`src/rtl/clas_pkg.sv`:
```
// ============================================================================
// Module      : clas_pkg
// Description : Shared constants for the CLAS result stage: datapath width,
//               op encodings and FIFO entry layout. Honours CLAS_RESULT_OVF_EN.
// Revision    : 1.0 - initial release
// ============================================================================
`default_nettype none

package clas_pkg;

    localparam int CLAS_WIDTH = 32;

    localparam logic OP_ADD = 1'b0;
    localparam logic OP_SUB = 1'b1;

    // Entry layout: {flags, result}; flag offsets are relative to bit WIDTH.
    localparam int FLG_COUT = 0;
    localparam int FLG_ZERO = 1;
    localparam int FLG_NEG  = 2;
`ifdef CLAS_RESULT_OVF_EN
    localparam int FLG_OVF       = 3;
    localparam int ENT_FLAG_BITS = 4;
`else
    localparam int ENT_FLAG_BITS = 3;
`endif

    function automatic int entry_width(input int w);
        return w + ENT_FLAG_BITS;
    endfunction

endpackage

`default_nettype wire

```
`src/rtl/clas_flag_gen.sv`:
```
// ============================================================================
// Module      : clas_flag_gen
// Description : Combinational flag derivation and self-check of a CLAS result
//               against a +/- b. Overflow flag only when CLAS_RESULT_OVF_EN.
// Revision    : 1.0 - initial release
// ============================================================================
`default_nettype none

module clas_flag_gen
    import clas_pkg::*;
#(
    parameter int WIDTH = CLAS_WIDTH
) (
    input  logic [WIDTH-1:0] a,
    input  logic [WIDTH-1:0] b,
    input  logic             sel,
    input  logic [WIDTH-1:0] result,
    input  logic             c_out,
    output logic             zero,
    output logic             neg,
    output logic             ovf,
    output logic             mismatch
);

    logic [WIDTH:0] w_exp;

    // Subtract as a + ~b + 1 so the carry-out is the "no borrow" indication.
    always_comb begin
        if (sel == OP_ADD) begin
            w_exp = {1'b0, a} + {1'b0, b};
        end else begin
            w_exp = {1'b0, a} + {1'b0, ~b} + {{WIDTH{1'b0}}, 1'b1};
        end
    end

    assign zero     = (result == '0);
    assign neg      = result[WIDTH-1];
    assign mismatch = (w_exp[WIDTH-1:0] != result) || (w_exp[WIDTH] != c_out);

`ifdef CLAS_RESULT_OVF_EN
    always_comb begin
        if (sel == OP_SUB) begin
            ovf = (a[WIDTH-1] != b[WIDTH-1]) && (result[WIDTH-1] != a[WIDTH-1]);
        end else begin
            ovf = (a[WIDTH-1] == b[WIDTH-1]) && (result[WIDTH-1] != a[WIDTH-1]);
        end
    end
`else
    assign ovf = 1'b0;
`endif

endmodule

`default_nettype wire

```
`src/rtl/clas_result_stage.sv`:
```
// ============================================================================
// Module      : clas_result_stage
// Description : Capture stage for the CLAS adder: flags, sticky self-check and
//               a first-word fall-through FIFO. Option macro: CLAS_RESULT_OVF_EN.
// Revision    : 1.0 - initial release
// ============================================================================
`default_nettype none

module clas_result_stage
    import clas_pkg::*;
#(
    parameter int WIDTH = CLAS_WIDTH,
    parameter int DEPTH = 4
) (
    input  logic                     clk,
    input  logic                     rst_n,
    input  logic                     in_valid,
    output logic                     in_ready,
    input  logic [WIDTH-1:0]         in_a,
    input  logic [WIDTH-1:0]         in_b,
    input  logic                     in_sel,
    input  logic [WIDTH-1:0]         in_result,
    input  logic                     in_c_out,
    output logic                     out_valid,
    input  logic                     out_ready,
    output logic [WIDTH-1:0]         out_result,
    output logic                     out_c_out,
    output logic                     out_zero,
    output logic                     out_neg,
    output logic                     out_ovf,
    output logic [$clog2(DEPTH):0]   count,
    output logic                     chk_err
);

    localparam int              AW       = $clog2(DEPTH);
    localparam int              EW       = entry_width(WIDTH);
    localparam logic [AW:0]     FULL_CNT = (AW+1)'(DEPTH);
    localparam logic [AW:0]     CNT_ONE  = (AW+1)'(1);
    localparam logic [AW-1:0]   PTR_ONE  = AW'(1);

    logic [EW-1:0] mem_q [DEPTH];
    logic [EW-1:0] mem_d [DEPTH];
    logic [AW-1:0] wr_ptr_q, wr_ptr_d;
    logic [AW-1:0] rd_ptr_q, rd_ptr_d;
    logic [AW:0]   count_q, count_d;
    logic          chk_err_q, chk_err_d;

    logic          w_zero, w_neg, w_mismatch;
    logic          w_push, w_pop;
    logic [EW-1:0] w_entry, w_head;
`ifdef CLAS_RESULT_OVF_EN
    logic          w_ovf;
`else
    logic          w_ovf_unused;
`endif

    clas_flag_gen #(
        .WIDTH    (WIDTH)
    ) u_flag_gen (
        .a        (in_a),
        .b        (in_b),
        .sel      (in_sel),
        .result   (in_result),
        .c_out    (in_c_out),
        .zero     (w_zero),
        .neg      (w_neg),
`ifdef CLAS_RESULT_OVF_EN
        .ovf      (w_ovf),
`else
        .ovf      (w_ovf_unused),
`endif
        .mismatch (w_mismatch)
    );

    // Ready/valid come straight from registered occupancy, so a pop never
    // re-opens a full FIFO in the same cycle.
    assign in_ready  = (count_q != FULL_CNT);
    assign out_valid = (count_q != '0);
    assign w_push    = in_valid && in_ready;
    assign w_pop     = out_valid && out_ready;

    always_comb begin
        w_entry                   = '0;
        w_entry[WIDTH-1:0]        = in_result;
        w_entry[WIDTH + FLG_COUT] = in_c_out;
        w_entry[WIDTH + FLG_ZERO] = w_zero;
        w_entry[WIDTH + FLG_NEG]  = w_neg;
`ifdef CLAS_RESULT_OVF_EN
        w_entry[WIDTH + FLG_OVF]  = w_ovf;
`endif
    end

    always_comb begin
        mem_d     = mem_q;
        wr_ptr_d  = wr_ptr_q;
        rd_ptr_d  = rd_ptr_q;
        count_d   = count_q;
        chk_err_d = chk_err_q;

        if (w_push) begin
            mem_d[wr_ptr_q] = w_entry;
            wr_ptr_d        = wr_ptr_q + PTR_ONE;
            chk_err_d       = chk_err_q | w_mismatch;
        end
        if (w_pop) begin
            rd_ptr_d = rd_ptr_q + PTR_ONE;
        end

        case ({w_push, w_pop})
            2'b10:   count_d = count_q + CNT_ONE;
            2'b01:   count_d = count_q - CNT_ONE;
            default: count_d = count_q;
        endcase
    end

    always_ff @(posedge clk or negedge rst_n) begin
        if (!rst_n) begin
            for (int i = 0; i < DEPTH; i++) begin
                mem_q[i] <= '0;
            end
            wr_ptr_q  <= '0;
            rd_ptr_q  <= '0;
            count_q   <= '0;
            chk_err_q <= 1'b0;
        end else begin
            mem_q     <= mem_d;
            wr_ptr_q  <= wr_ptr_d;
            rd_ptr_q  <= rd_ptr_d;
            count_q   <= count_d;
            chk_err_q <= chk_err_d;
        end
    end

    assign w_head     = mem_q[rd_ptr_q];
    assign out_result = w_head[WIDTH-1:0];
    assign out_c_out  = w_head[WIDTH + FLG_COUT];
    assign out_zero   = w_head[WIDTH + FLG_ZERO];
    assign out_neg    = w_head[WIDTH + FLG_NEG];
`ifdef CLAS_RESULT_OVF_EN
    assign out_ovf    = w_head[WIDTH + FLG_OVF];
`else
    assign out_ovf    = 1'b0;
`endif
    assign count      = count_q;
    assign chk_err    = chk_err_q;

endmodule

`default_nettype wire
```
`config.mk`:
```
export PLATFORM = asap7
export DESIGN_NAME = clas_result_stage
export DESIGN_NICKNAME = d
export VERILOG_FILES = /design/src/rtl/clas_pkg.sv /design/src/rtl/clas_flag_gen.sv /design/src/rtl/clas_result_stage.sv
export SDC_FILE = /design/constraint.sdc
export NUM_CORES = 1
export LEC_CHECK = 0
export ABC_AREA = 1
export BUFFER_PORTS_ARGS = -buffer_cell BUFx4_ASAP7_75t_R
export CAP_MARGIN = 30
export CELL_PAD_IN_SITES_DETAIL_PLACEMENT = 2
export CELL_PAD_IN_SITES_GLOBAL_PLACEMENT = 2
export CORE_MARGIN = 1
export CORE_UTILIZATION = 35
export CORNER = TC
export CTS_BUF_LIST = BUFx8_ASAP7_75t_R
export DETAILED_ROUTE_END_ITERATION = 12
export PLACE_DENSITY = 0.76
export REMOVE_ABC_BUFFERS = 1
export SETUP_SLACK_MARGIN = 20.0
export SLEW_MARGIN = 15
export SYNTH_ARGS = -nofsm -noshare
export SYNTH_HDL_FRONTEND = slang
export SYNTH_HIERARCHICAL = 1
export SYNTH_MINIMUM_KEEP_SIZE = 0
export SYNTH_SLANG_ARGS = --single-unit
```
`constraint.sdc`:
```
# times in ps, capacitances in fF
create_clock -name clk -period 540 [get_ports clk]
set_input_delay 27 -clock clk [delete_from_list [all_inputs] [get_ports clk]]
set_output_delay 27 -clock clk [all_outputs]
set_load 2 [all_outputs]
```
==> impl_results.html, run 1 <==
<table>
<tr><th>Metric</th><th>Value</th></tr>
<tr><th colspan="2">Layout</th></tr>
<tr><td>Diodes inserted</td><td>0</td></tr>
<tr><td>Storage cell area</td><td>between 50 and 60 µm²</td></tr>
<tr><td>Fill cells</td><td>between 3000 and 4000</td></tr>
<tr><td>Final Cell Area</td><td>between 200 and 250 µm²</td></tr>
<tr><td>Area growth from synthesis to layout</td><td>12.54%</td></tr>
<tr><td>Share of post-route cells with drive strength above 1</td><td>0.2519</td></tr>
<tr><td>Multi-input gate area in the final layout</td><td>~140 µm²</td></tr>
<tr><td>Number of nets in the finished design</td><td>~2200</td></tr>
<tr><th colspan="2">Worst setup path</th></tr>
<tr><td>Slack of the worst reg-to-reg path</td><td>around 120 ps</td></tr>
<tr><td>Worst path required time</td><td>586 ps</td></tr>
<tr><td>Start-to-end type of the worst setup path</td><td>reg2reg</td></tr>
<tr><td>Critical path endpoint category</td><td>flop</td></tr>
<tr><td>Worst Path Arrival</td><td>~460 ps</td></tr>
<tr><td>Nature of the critical path startpoint</td><td>flop</td></tr>
<tr><td>Depth of the worst register-to-register path</td><td>7</td></tr>
<tr><td>Maximum fanout count along the critical path</td><td>56</td></tr>
<tr><td>Launch instance of the worst register-to-register path</td><td>count[1]$_DFFE_PN0P_</td></tr>
<tr><td>Destination of the worst register-to-register timing path</td><td>mem_q[37]$_DFFE_PN0P_</td></tr>
<tr><th colspan="2">Place</th></tr>
<tr><td>Placer Congestion</td><td>roughly 0.57</td></tr>
<tr><td>Number of I/O port buffers</td><td>142</td></tr>
<tr><td>Instance area at placement</td><td>about 240 µm²</td></tr>
<tr><td>Half-perimeter wire length after detailed placement</td><td>about 4.8 mm</td></tr>
<tr><th colspan="2">Global route</th></tr>
<tr><td>Number of global-route vias before repair</td><td>between 15000 and 20000</td></tr>
<tr><td>First-pass GRT wire length</td><td>roughly 9.5 mm</td></tr>
<tr><td>Maximum number of pins on one net before global-route repair</td><td>87</td></tr>
<tr><td>Overflow after GRT</td><td>0</td></tr>
<tr><td>Total routing resource utilization after global routing</td><td>0.1026</td></tr>
<tr><th colspan="2">Detailed routing</th></tr>
<tr><td>Length of routed M3 wiring</td><td>3.342 mm</td></tr>
<tr><td>DRT M2 WL</td><td>~2.4 mm</td></tr>
<tr><td>Wire per inst</td><td>about 2.7 µm</td></tr>
<tr><td>Ratio of routed vias to standard cells</td><td>7.298</td></tr>
<tr><td>Via count</td><td>roughly 17000</td></tr>
<tr><td>Number of design rule violations left after detail routing</td><td>0</td></tr>
<tr><td>DR pass1 iterations</td><td>3</td></tr>
<tr><td>Number of DRC violations after detailed-routing iteration 0</td><td>a little over 200</td></tr>
<tr><td>M4 Routed Length</td><td>288 µm</td></tr>
<tr><td>Wire length after detailed routing</td><td>just over 6 mm</td></tr>
<tr><td>Antenna Nets Post-Route</td><td>0</td></tr>
<tr><th colspan="2">Clock tree</th></tr>
<tr><td>Max Buffers Root-to-Sink</td><td>2</td></tr>
<tr><td>H-tree lvl count</td><td>4</td></tr>
<tr><td>CTS clk-pin slew, worst paths</td><td>approximately 16 ps</td></tr>
<tr><td>Number of setup buffers added after CTS</td><td>0</td></tr>
<tr><td>Number of sinks on the clock net</td><td>148</td></tr>
<tr><td>Clock network latency to the later pin of the worst-skew pair</td><td>approximately 65 ps</td></tr>
<tr><td>CTS tree</td><td>built</td></tr>
<tr><td>Buffer cell driving the clock tree root</td><td>BUFx8_ASAP7_75t_R</td></tr>
<tr><td># hold bufs at CTS</td><td>29</td></tr>
<tr><td>Clock buffers created by TritonCTS</td><td>17</td></tr>
<tr><td>Number of instances resized during post-cts repair</td><td>0</td></tr>
<tr><th colspan="2">Floorplanning</th></tr>
<tr><td>Placeable core area</td><td>between 600 and 700 µm²</td></tr>
<tr><td>Full die area</td><td>about 730 µm²</td></tr>
<tr><td>Num rows</td><td>92</td></tr>
<tr><td>DIE WIDTH</td><td>26.95 µm</td></tr>
<tr><td>Overall die height</td><td>around 27 µm</td></tr>
<tr><td>I/O pin cnt</td><td>~140</td></tr>
<tr><td>Initial Util</td><td>0.3524</td></tr>
<tr><th colspan="2">STA</th></tr>
<tr><td>Final count of hold timing violations</td><td>0</td></tr>
<tr><td>Number of pins with negative max-slew slack in the final report</td><td>0</td></tr>
<tr><td>Setup repair after global routing missed its margin</td><td>no</td></tr>
<tr><td>Remaining max-slew budget at the tightest pin</td><td>0.3679</td></tr>
<tr><td>Measured slew at the worst slew-check pin</td><td>202.3 ps</td></tr>
<tr><td>Setup skew after layout</td><td>approximately 5.5 ps</td></tr>
<tr><td>Highest Clock Rate</td><td>between 2000 and 2500 MHz</td></tr>
<tr><td>Final Setup Violations</td><td>0</td></tr>
<tr><td>Worst hold margin</td><td>about 5.1 ps</td></tr>
<tr><td>Minimum clock period</td><td>417.9 ps</td></tr>
<tr><td>Final-layout setup total negative slack</td><td>0 ps</td></tr>
<tr><td>Final Cycle Share</td><td>0.7739</td></tr>
<tr><th colspan="2">Run status</th></tr>
<tr><td>Outcome</td><td>complete, no violations</td></tr>
<tr><th colspan="2">Pwr</th></tr>
<tr><td>Maximum ir drop on the vdd rail</td><td>3089 µV</td></tr>
<tr><td>Lkg Pwr</td><td>around 0.16 µW</td></tr>
<tr><td>Ratio of total power to cell area</td><td>9630 nW/µm²</td></tr>
<tr><th colspan="2">Worst hold path</th></tr>
<tr><td>Worst min-delay path category</td><td>in2reg</td></tr>
<tr><td>Hold Path Stages</td><td>2</td></tr>
<tr><td>Worst hold start</td><td>in_result[29]</td></tr>
<tr><td>End point of the most critical hold path</td><td>mem_q[64]$_DFFE_PN0P_</td></tr>
<tr><th colspan="2">Run</th></tr>
<tr><td>Max-cap viol count</td><td>0</td></tr>
<tr><th colspan="2">Synthesis</th></tr>
<tr><td>Number of warning messages in the yosys log</td><td>33</td></tr>
<tr><td>Synth Instances</td><td>between 1500 and 2000</td></tr>
<tr><td>Summed instance area of the synthesized netlist</td><td>around 220 µm²</td></tr>
<tr><td>Average cell area after synthesis</td><td>approximately 0.12 µm²</td></tr>
</table>
==> worst max-delay path: stages (launching register included) <==
cell and delay [ps]:
DFFASRHQNx1_ASAP7_75t_R 83, NAND2x2_ASAP7_75t_R 17, OAI21x1_ASAP7_75t_R 73, BUFx6f_ASAP7_75t_R 54, NOR2x2_ASAP7_75t_R 42, BUFx6f_ASAP7_75t_R 58
NOR2x1_ASAP7_75t_R 23, AO21x1_ASAP7_75t_R 20
==> power breakdown <==
group / internal [µW] / switching [µW] / total (µW)
Sequential: 550 / 112 / 662
Clock: 123 / 116 / 240
Combinational: 677 / 782 / 1460
==> flip-flops by register name (all words and copies together) (netlist names) <==
register and flops:
chk_err 1, mem_q 140, wr_ptr_q 2, rd_ptr_q 2, count 3
==> how the worst max path moves through the flow <==
stage,from,endpoint,slack (ps),cells past startpoint
after global placement,in_b[0],chk_err$_DFFE_PN0P_,77,20
after detailed placement,in_b[0],chk_err$_DFFE_PN0P_,66,20
final,count[1]$_DFFE_PN0P_,mem_q[37]$_DFFE_PN0P_,122,7
after floorplan,wr_ptr_q[1]$_DFFE_PN0P_,mem_q[35]$_DFFE_PN0P_,-107,5
after CTS,count[1]$_DFFE_PN0P_,mem_q[43]$_DFFE_PN0P_,128,7
after global routing,count[1]$_DFFE_PN0P_,mem_q[43]$_DFFE_PN0P_,106,7
==> metal layers <==
metal / vias to the layer above / part of all wire / GRT usage
M7: - / 0 / 0
M6: 0 / 0 / 0
M5: 0 / 0.021 / 0.01813
M4: 103 / 0.046 / 0.01349
M3: 606 / 0.54 / 0.2328
M2: 9652 / 0.39 / 0.2284
M1: 6395 / - / -
==> layout make-up <==
cell class / count / share of cell area
clock inverter: 11 / 0.002437
clock buffer: 19 / 0.01355
tap: 184 / 0.02188
multi-input combinational: 1368 / 0.5862
sequential: 148 / 0.2288
timing repair buffer: 198 / 0.08115
inverter: 219 / 0.03947
tie: 149 / 0.02657
==> stage by stage <==
step / setup slack (ps) / util / power (µW) / std cells
floorplan: -107.1 / - / 1765 / 1884
global placement: 77.16 / 0.3850 / 2114 / 2231
detailed placement: 66.06 / 0.3850 / 2135 / 2231
CTS: 127.9 / 0.3947 / 2379 / 2290
global route: 105.7 / 0.3966 / 2460 / 2296
finish: 122.1 / 0.3966 / 2362 / 2296
==> cell usage in the layout, fill, tap and decap left out, types with 2 or more instances in the layout <==
cell type / count
NOR3x1_ASAP7_75t_R: 12
BUFx8_ASAP7_75t_R: 19
NAND3x1_ASAP7_75t_R: 26
OA21x2_ASAP7_75t_R: 52
OR2x2_ASAP7_75t_R: 3
AND3x1_ASAP7_75t_R: 11
XOR2x2_ASAP7_75t_R: 53
AND2x2_ASAP7_75t_R: 76
AOI211x1_ASAP7_75t_R: 5
XOR2x1_ASAP7_75t_R: 4
BUFx2_ASAP7_75t_R: 33
INVx2_ASAP7_75t_R: 10
BUFx4_ASAP7_75t_R: 142
BUFx24_ASAP7_75t_R: 2
AO21x1_ASAP7_75t_R: 288
NOR2x1_ASAP7_75t_R: 163
BUFx6f_ASAP7_75t_R: 5
DFFASRHQNx1_ASAP7_75t_R: 148
OAI21x1_ASAP7_75t_R: 121
NAND2x2_ASAP7_75t_R: 73
AOI21x1_ASAP7_75t_R: 124
BUFx3_ASAP7_75t_R: 16
XNOR2x2_ASAP7_75t_R: 31
TIEHIx1_ASAP7_75t_R: 148
INVx1_ASAP7_75t_R: 218
NOR2x2_ASAP7_75t_R: 5
OR5x1_ASAP7_75t_R: 4
OR4x1_ASAP7_75t_R: 75
NAND2x1_ASAP7_75t_R: 219
MAJx2_ASAP7_75t_R: 9
FAx1_ASAP7_75t_R: 2
OR3x1_ASAP7_75t_R: 9
Note: power is estimated with default switching activity, not from simulation.
==> run 2, diff against run 1 <==
- ABC_AREA: 1 -> 0
- PLACE_DENSITY: 0.76 -> 0.78
- clock period: 540 -> 360 ps (I/O delays scaled with it)
==> impl_results.html, run 2 <==
<table>
<tr><th>Metric</th><th>Value</th></tr>
<tr><th colspan="2">Layout</th></tr>
<tr><td>Area growth from synthesis to layout</td><td>24.77%</td></tr>
<tr><td>Highest-count cells in the layout ignoring fill and taps</td><td>AO21x1_ASAP7_75t_R (207), BUFx3_ASAP7_75t_R (205), DFFASRHQNx1_ASAP7_75t_R (148), TIEHIx1_ASAP7_75t_R (148), BUFx4_ASAP7_75t_R (137)</td></tr>
<tr><td>Share of post-route cells with drive strength above 1</td><td>0.4570</td></tr>
<tr><td>Number of nets in the finished design</td><td>~2000</td></tr>
<tr><td>Flip-flop count of the largest register after layout</td><td>140</td></tr>
<tr><td>Utilization of the core after routing</td><td>0.4438</td></tr>
<tr><td>Post-Layout Cell Count</td><td>between 2000 and 2500</td></tr>
<tr><td>Diodes inserted</td><td>0</td></tr>
<tr><td>Most common cell after layout, fill and taps aside</td><td>AO21x1_ASAP7_75t_R</td></tr>
<tr><td>Most flop-heavy register</td><td>mem_q</td></tr>
<tr><th colspan="2">Detailed routing</th></tr>
<tr><td>Wire length after detailed routing</td><td>5.249 mm</td></tr>
<tr><td>Via count</td><td>14960</td></tr>
<tr><td>Ratio of routed vias to standard cells</td><td>around 7.3</td></tr>
<tr><td>DR pass1 iterations</td><td>4</td></tr>
<tr><td>Number of DRC violations after detailed-routing iteration 0</td><td>slightly above 300</td></tr>
<tr><td>Wire per inst</td><td>approximately 2.5 µm</td></tr>
<tr><td>Number of design rule violations left after detail routing</td><td>0</td></tr>
<tr><td>Antenna Nets Post-Route</td><td>0</td></tr>
<tr><th colspan="2">Worst setup path</th></tr>
<tr><td>Critical path endpoint category</td><td>flop</td></tr>
<tr><td>Launch instance of the worst register-to-register path</td><td>wr_ptr_q[1]$_DFFE_PN0P_</td></tr>
<tr><td>Depth of the worst register-to-register path</td><td>5</td></tr>
<tr><td>Slack of the worst reg-to-reg path</td><td>approximately 70 ps</td></tr>
<tr><td>Start-to-end type of the worst setup path</td><td>in2reg</td></tr>
<tr><td>CP cell instances</td><td>BUFx6f &gt; BUFx3 &gt; AND2x2 &gt; FAx1 &gt; AO21x1 &gt; XOR2x2 &gt; OR3x1 &gt; AO21x1 &gt; OR4x1 &gt; OR5x1 &gt; OR4x1 &gt; OR5x1 &gt; OR5x1 &gt; OR4x1 &gt; AO21x1</td></tr>
<tr><td>Worst path required time</td><td>415 ps</td></tr>
<tr><td>Critical-path top delay cell</td><td>FAx1_ASAP7_75t_R</td></tr>
<tr><td>Maximum fanout count along the critical path</td><td>4</td></tr>
<tr><td>Destination of the worst register-to-register timing path</td><td>mem_q[9]$_DFFE_PN0P_</td></tr>
<tr><td>Nature of the critical path startpoint</td><td>input port</td></tr>
<tr><td>Worst Path Arrival</td><td>around 500 ps</td></tr>
<tr><td>Delay of the slowest cell on the worst path</td><td>slightly below 50 ps</td></tr>
<tr><th colspan="2">Floorplanning</th></tr>
<tr><td>Placeable core area</td><td>~520 µm²</td></tr>
<tr><td>Overall die height</td><td>24.97 µm</td></tr>
<tr><td>Num rows</td><td>84</td></tr>
<tr><td>Initial Util</td><td>0.3557</td></tr>
<tr><td>I/O pin cnt</td><td>around 140</td></tr>
<tr><td>Full die area</td><td>623.6 µm²</td></tr>
<tr><td>DIE WIDTH</td><td>between 20 and 25 µm</td></tr>
<tr><th colspan="2">Clock tree</th></tr>
<tr><td>Number of sinks on the clock net</td><td>roughly 150</td></tr>
<tr><td>Clock buffers created by TritonCTS</td><td>17</td></tr>
<tr><td>Clock network latency to the later pin of the worst-skew pair</td><td>64 ps</td></tr>
<tr><td>Buffer cell driving the clock tree root</td><td>BUFx8_ASAP7_75t_R</td></tr>
<tr><td>CTS clk-pin slew, worst paths</td><td>around 16 ps</td></tr>
<tr><td>Max Buffers Root-to-Sink</td><td>2</td></tr>
<tr><td>CTS tree</td><td>built</td></tr>
<tr><td>H-tree lvl count</td><td>4</td></tr>
<tr><th colspan="2">STA</th></tr>
<tr><td>Worst hold margin</td><td>5.371 ps</td></tr>
<tr><td>Minimum clock period</td><td>431.1 ps</td></tr>
<tr><td>Final count of hold timing violations</td><td>0</td></tr>
<tr><td>Setup repair after global routing missed its margin</td><td>yes</td></tr>
<tr><td>Setup skew after layout</td><td>approximately 4.4 ps</td></tr>
<tr><td>Final Cycle Share</td><td>1.197</td></tr>
<tr><td>Final Setup Violations</td><td>1</td></tr>
<tr><td>Measured slew at the worst slew-check pin</td><td>about 160 ps</td></tr>
<tr><td>Number of pins with negative max-slew slack in the final report</td><td>0</td></tr>
<tr><td>Worst Setup Slack, final</td><td>-71.09 ps</td></tr>
<tr><td>Remaining max-slew budget at the tightest pin</td><td>0.5003</td></tr>
<tr><td>Highest Clock Rate</td><td>between 2000 and 2500 MHz</td></tr>
<tr><th colspan="2">Global route</th></tr>
<tr><td>Total routing resource utilization after global routing</td><td>0.1010</td></tr>
<tr><td>Maximum number of pins on one net before global-route repair</td><td>88</td></tr>
<tr><td>M4 Usage GRT</td><td>0.01665</td></tr>
<tr><td>First-pass GRT wire length</td><td>8.009 mm</td></tr>
<tr><td>Overflow after GRT</td><td>0</td></tr>
<tr><td>Number of global-route vias before repair</td><td>14820</td></tr>
<tr><td>Most utilized layer in the global route result</td><td>M2</td></tr>
<tr><td>M2 Use GR</td><td>0.2312</td></tr>
<tr><td>M3 Usage GRT</td><td>0.2196</td></tr>
<tr><th colspan="2">Pwr</th></tr>
<tr><td>Maximum ir drop on the vdd rail</td><td>between 4000 and 5000 µV</td></tr>
<tr><td>Ratio of total power to cell area</td><td>approximately 15000 nW/µm²</td></tr>
<tr><td>Lkg Pwr</td><td>between 0.15 and 0.2 µW</td></tr>
<tr><th colspan="2">Worst hold path</th></tr>
<tr><td>Hold Path Stages</td><td>3</td></tr>
<tr><td>End point of the most critical hold path</td><td>mem_q[107]$_DFFE_PN0P_</td></tr>
<tr><td>Worst min-delay path category</td><td>in2reg</td></tr>
<tr><td>Worst hold start</td><td>in_result[2]</td></tr>
<tr><th colspan="2">Synthesis</th></tr>
<tr><td>Average cell area after synthesis</td><td>0.1304 µm²</td></tr>
<tr><td>Synth Instances</td><td>about 1400</td></tr>
<tr><td>Number of warning messages in the yosys log</td><td>33</td></tr>
<tr><td>Summed instance area of the synthesized netlist</td><td>between 150 and 200 µm²</td></tr>
<tr><th colspan="2">Run status</th></tr>
<tr><td>Violated checks</td><td>setup timing</td></tr>
<tr><td>Outcome</td><td>finished with violations</td></tr>
<tr><th colspan="2">Place</th></tr>
<tr><td>Placed Cells incl. Taps</td><td>between 1500 and 2000</td></tr>
<tr><td>Number of I/O port buffers</td><td>142</td></tr>
<tr><td>Half-perimeter wire length after detailed placement</td><td>4.001 mm</td></tr>
<tr><td>Setup slack at placement</td><td>-166.6 ps</td></tr>
<tr><td>Placer Congestion</td><td>0.5877</td></tr>
<tr><th colspan="2">Run</th></tr>
<tr><td>Max-cap viol count</td><td>0</td></tr>
</table>
-- run 2: layout make-up --
type	count	area (µm²)
tap	168	4.899
sequential	148	56.10
timing repair buffer	393	37.91
tie	149	6.517
fill	3332	288.8
clock inverter	5	0.2624
multi-input combinational	1075	115.8
inverter	99	4.374
clock buffer	26	4.549
-- run 2: worst max path at each step --
stage	from	to	cells after the start	slack, ps
3_3_place_gp	in_a[0]	chk_err$_DFFE_PN0P_	15	-160
3_5_place_dp	in_a[0]	chk_err$_DFFE_PN0P_	15	-167
6_report	in_b[0]	chk_err$_DFFE_PN0P_	15	-71
2_1_floorplan	rd_ptr_q[0]$_DFFE_PN0P_	rd_ptr_q[1]$_DFFE_PN0P_	3	-274
4_1_cts	in_a[0]	chk_err$_DFFE_PN0P_	15	-69
5_1_grt	in_a[0]	chk_err$_DFFE_PN0P_	15	-80
-- run 2: through the flow --
step           power (µW)  instance area (µm²)  setup TNS, ps
6_report             3355                230.4         -71.09
5_1_grt              3482                230.4         -79.82
4_1_cts              3323                229.1         -68.76
3_5_place_dp         2885                221.6         -166.6
3_3_place_gp         2853                221.6         -160.4
2_1_floorplan        2332                182.4         -13503
-- run 2: power breakdown --
group          leakage, µW  internal [µW]  switching (µW)
clock network      0.00641            245             173
registers           0.0252            804             172
logic                0.141           1050             914
-- run 2: layer usage --
layer  routed length (µm)  vias up
M6                      0        0
M5                    118        0
M7                      0        -
M2                   2071     8596
M3                   2753      579
M4                    306      111
M1                      -     5678
-- run 2: what timing repair did --
item                                    CTS  global route
cloned                                    0             2
endpoints found under the setup margin   16            21
hold buffers                             29             0
pin swaps                                11             7
setup buffers                             2             1
endpoints found under the hold margin   133             0
resized for setup                         8            10
-- run 2: worst max-delay path: cells and delay by family --
kind / cells / cell delay [ps]
AO/OA/AOI/OAI: 3 / 73
XOR/XNOR: 1 / 27
AND/OR/NAND/NOR: 8 / 283
buffers and inverters: 2 / 34
adder cells (fa/ha/maj): 1 / 49
==> run 3, diff against run 2 <==
- ABC_CLOCK_PERIOD_IN_PS: default -> 520
- PLACE_DENSITY: 0.78 -> 0.75
- SETUP_SLACK_MARGIN: 20.0 -> default
- clock period: 360 -> 520 ps (I/O delays scaled with it)
==> impl_results.html, run 3 (same netlist as run 2, synthesis figures left out) <==
<table>
<tr><th>Metric</th><th>Value</th></tr>
<tr><th colspan="2">Run status</th></tr>
<tr><td>Outcome</td><td>complete, no violations</td></tr>
<tr><th colspan="2">Clock tree</th></tr>
<tr><td>Max Buffers Root-to-Sink</td><td>2</td></tr>
<tr><td>Number of sinks on the clock net</td><td>about 150</td></tr>
<tr><td>Clock buffers created by TritonCTS</td><td>17</td></tr>
<tr><td>H-tree lvl count</td><td>4</td></tr>
<tr><td>Buffer cell driving the clock tree root</td><td>BUFx8_ASAP7_75t_R</td></tr>
<tr><td>CTS tree</td><td>built</td></tr>
<tr><td>CTS clk-pin slew, worst paths</td><td>16 ps</td></tr>
<tr><td>Clock network latency to the later pin of the worst-skew pair</td><td>~65 ps</td></tr>
<tr><th colspan="2">Layout</th></tr>
<tr><td>Number of nets in the finished design</td><td>between 1500 and 2000</td></tr>
<tr><td>Area growth from synthesis to layout</td><td>14.38%</td></tr>
<tr><td>Most flop-heavy register</td><td>mem_q</td></tr>
<tr><td>Most common cell after layout, fill and taps aside</td><td>AO21x1_ASAP7_75t_R</td></tr>
<tr><td>Flip-flop count of the largest register after layout</td><td>140</td></tr>
<tr><td>Diodes inserted</td><td>0</td></tr>
<tr><td>Share of post-route cells with drive strength above 1</td><td>0.3958</td></tr>
<tr><td>Highest-count cells in the layout ignoring fill and taps</td><td>AO21x1_ASAP7_75t_R (207), DFFASRHQNx1_ASAP7_75t_R (148), TIEHIx1_ASAP7_75t_R (148)</td></tr>
<tr><td>Fill cells</td><td>roughly 3200</td></tr>
<tr><td>Post-Layout Cell Count</td><td>~1900</td></tr>
<tr><th colspan="2">Place</th></tr>
<tr><td>Setup slack at placement</td><td>-6.433 ps</td></tr>
<tr><td>Placed Cells incl. Taps</td><td>approximately 1800</td></tr>
<tr><td>Number of I/O port buffers</td><td>~140</td></tr>
<tr><td>Half-perimeter wire length after detailed placement</td><td>3.664 mm</td></tr>
<tr><td>Placer Congestion</td><td>0.5696</td></tr>
<tr><th colspan="2">STA</th></tr>
<tr><td>Highest Clock Rate</td><td>roughly 2200 MHz</td></tr>
<tr><td>Final Setup Violations</td><td>0</td></tr>
<tr><td>Minimum clock period</td><td>roughly 460 ps</td></tr>
<tr><td>Setup skew after layout</td><td>around 4.5 ps</td></tr>
<tr><td>Setup repair after global routing missed its margin</td><td>no</td></tr>
<tr><td>Worst Setup Slack, final</td><td>between 60 and 70 ps</td></tr>
<tr><td>Final Cycle Share</td><td>0.8797</td></tr>
<tr><td>Number of pins with negative max-slew slack in the final report</td><td>0</td></tr>
<tr><td>Measured slew at the worst slew-check pin</td><td>around 290 ps</td></tr>
<tr><td>Remaining max-slew budget at the tightest pin</td><td>0.08401</td></tr>
<tr><td>Final count of hold timing violations</td><td>0</td></tr>
<tr><th colspan="2">Worst setup path</th></tr>
<tr><td>Nature of the critical path startpoint</td><td>input port</td></tr>
<tr><td>Destination of the worst register-to-register timing path</td><td>mem_q[37]$_DFFE_PN0P_</td></tr>
<tr><td>Start-to-end type of the worst setup path</td><td>in2reg</td></tr>
<tr><td>Depth of the worst register-to-register path</td><td>5</td></tr>
<tr><td>Critical path destination</td><td>chk_err$_DFFE_PN0P_</td></tr>
<tr><td>Slack of the worst reg-to-reg path</td><td>roughly 190 ps</td></tr>
<tr><td>Maximum fanout count along the critical path</td><td>4</td></tr>
<tr><td>Delay of the slowest cell on the worst path</td><td>65 ps</td></tr>
<tr><td>Worst Path Arrival</td><td>~510 ps</td></tr>
<tr><td>Launch instance of the worst register-to-register path</td><td>count[0]$_DFFE_PN0P_</td></tr>
<tr><td>CP cell instances</td><td>BUFx4 &gt; AND2x2 &gt; FAx1 &gt; NOR2x1 &gt; AO21x1 &gt; XOR2x2 &gt; OR3x1 &gt; AO21x1 &gt; OR4x1 &gt; OR5x1 &gt; OR4x1 &gt; OR5x1 &gt; OR5x1 &gt; OR4x1 &gt; AO21x1</td></tr>
<tr><td>Worst path required time</td><td>576 ps</td></tr>
<tr><td>Critical path endpoint category</td><td>flop</td></tr>
<tr><td>Critical Path Start</td><td>in_a[0]</td></tr>
<tr><td>Critical-path top delay cell</td><td>FAx1_ASAP7_75t_R</td></tr>
<tr><th colspan="2">Detailed routing</th></tr>
<tr><td>Wire length after detailed routing</td><td>around 4.9 mm</td></tr>
<tr><td>DR pass1 iterations</td><td>4</td></tr>
<tr><td>Number of DRC violations after detailed-routing iteration 0</td><td>around 290</td></tr>
<tr><td>Number of design rule violations left after detail routing</td><td>0</td></tr>
<tr><td>Antenna Nets Post-Route</td><td>0</td></tr>
<tr><td>Via count</td><td>between 10000 and 15000</td></tr>
<tr><td>Wire per inst</td><td>about 2.6 µm</td></tr>
<tr><td>Ratio of routed vias to standard cells</td><td>roughly 7.5</td></tr>
<tr><th colspan="2">Global route</th></tr>
<tr><td>Overflow after GRT</td><td>0</td></tr>
<tr><td>Total routing resource utilization after global routing</td><td>0.09567</td></tr>
<tr><td>Number of global-route vias before repair</td><td>around 14000</td></tr>
<tr><td>First-pass GRT wire length</td><td>around 7.5 mm</td></tr>
<tr><td>Maximum number of pins on one net before global-route repair</td><td>106</td></tr>
<tr><th colspan="2">Floorplanning</th></tr>
<tr><td>Overall die height</td><td>24.97 µm</td></tr>
<tr><td>Initial Util</td><td>0.3557</td></tr>
<tr><td>I/O pin cnt</td><td>144</td></tr>
<tr><td>Full die area</td><td>slightly above 600 µm²</td></tr>
<tr><td>Placeable core area</td><td>between 500 and 600 µm²</td></tr>
<tr><td>Num rows</td><td>84</td></tr>
<tr><td>DIE WIDTH</td><td>between 20 and 25 µm</td></tr>
<tr><th colspan="2">Worst hold path</th></tr>
<tr><td>Worst min-delay path category</td><td>in2async</td></tr>
<tr><th colspan="2">Pwr</th></tr>
<tr><td>Lkg Pwr</td><td>0.1464 µW</td></tr>
<tr><td>Maximum ir drop on the vdd rail</td><td>3684 µV</td></tr>
<tr><td>Overall power after layout</td><td>approximately 2200 µW</td></tr>
<tr><td>Ratio of total power to cell area</td><td>10470 nW/µm²</td></tr>
<tr><th colspan="2">Run</th></tr>
<tr><td>Max-cap viol count</td><td>0</td></tr>
</table>
run 3: layer usage:
metal  up-vias  routed length, µm  GRT usage
M4         102                247    0.01596
M2        8119               1992     0.2180
M1        5293                  -          -
M7           -                  0          0
M5           0                130    0.02180
M3         512               2514     0.2063
M6           0                  0          0
run 3: through the flow:
stage / hold WS [ps] / TNS (ps) / util / cell area (µm²)
6_report: 4.001 / 0 / 0.4068 / 211.2
3_5_place_dp: 60.38 / -6.433 / 0.3932 / 204.2
4_1_cts: 2.150 / 0 / 0.4066 / 211.2
2_1_floorplan: 4.837 / -3693 / - / 182.4
5_1_grt: 2.042 / 0 / 0.4068 / 211.2
3_3_place_gp: 61.75 / -6.081 / 0.3932 / 204.2
run 3: report_power, final:
group          internal (µW)  total, µW  switching, µW
Clock                    149        276            127
Combinational            660       1260            599
Sequential               556        677            121
run 3: how the worst min path moves through the flow:
stage / startpoint / to / cells past startpoint
after floorplan: rst_n / chk_err$_DFFE_PN0P_ / 0
after global placement: rst_n / count[2]$_DFFE_PN0P_ / 1
after detailed placement: rst_n / count[2]$_DFFE_PN0P_ / 1
after CTS: in_result[31] / mem_q[34]$_DFFE_PN0P_ / 2
after global routing: in_result[31] / mem_q[69]$_DFFE_PN0P_ / 2
final: rst_n / count[2]$_DFFE_PN0P_ / 3
run 3: area by class of cell:
cell class                 instances  area (µm²)  share of cell area
tie                              149       6.517             0.03085
sequential                       148       56.10              0.2656
multi-input combinational       1075       115.4              0.5464
timing repair buffer             200       19.41             0.09187
clock buffer                      22       3.849             0.01822
clock inverter                    10      0.6707            0.003175
tap                              168       4.899             0.02319
inverter                          99       4.374             0.02071
run 3: critical path, delay by kind of cell:
| kind | cells | cell delay (ps) |
|---|---|---|
| xor gates and xnor gates | 1 | 27 |
| buffers and inverters | 1 | 25 |
| adders and majority gates | 1 | 65 |
| and+or+nand+nor | 9 | 305 |
| AOI/OAI and AO/OA | 3 | 64 |
run 3: what timing repair did:
item                                   in CTS  in global routing
gates resized for setup                     0                  0
hold buffers                               34                  1
endpoints found under the hold margin     109                  1
setup endpoints to repair                   0                  0
setup buffers                               0                  0
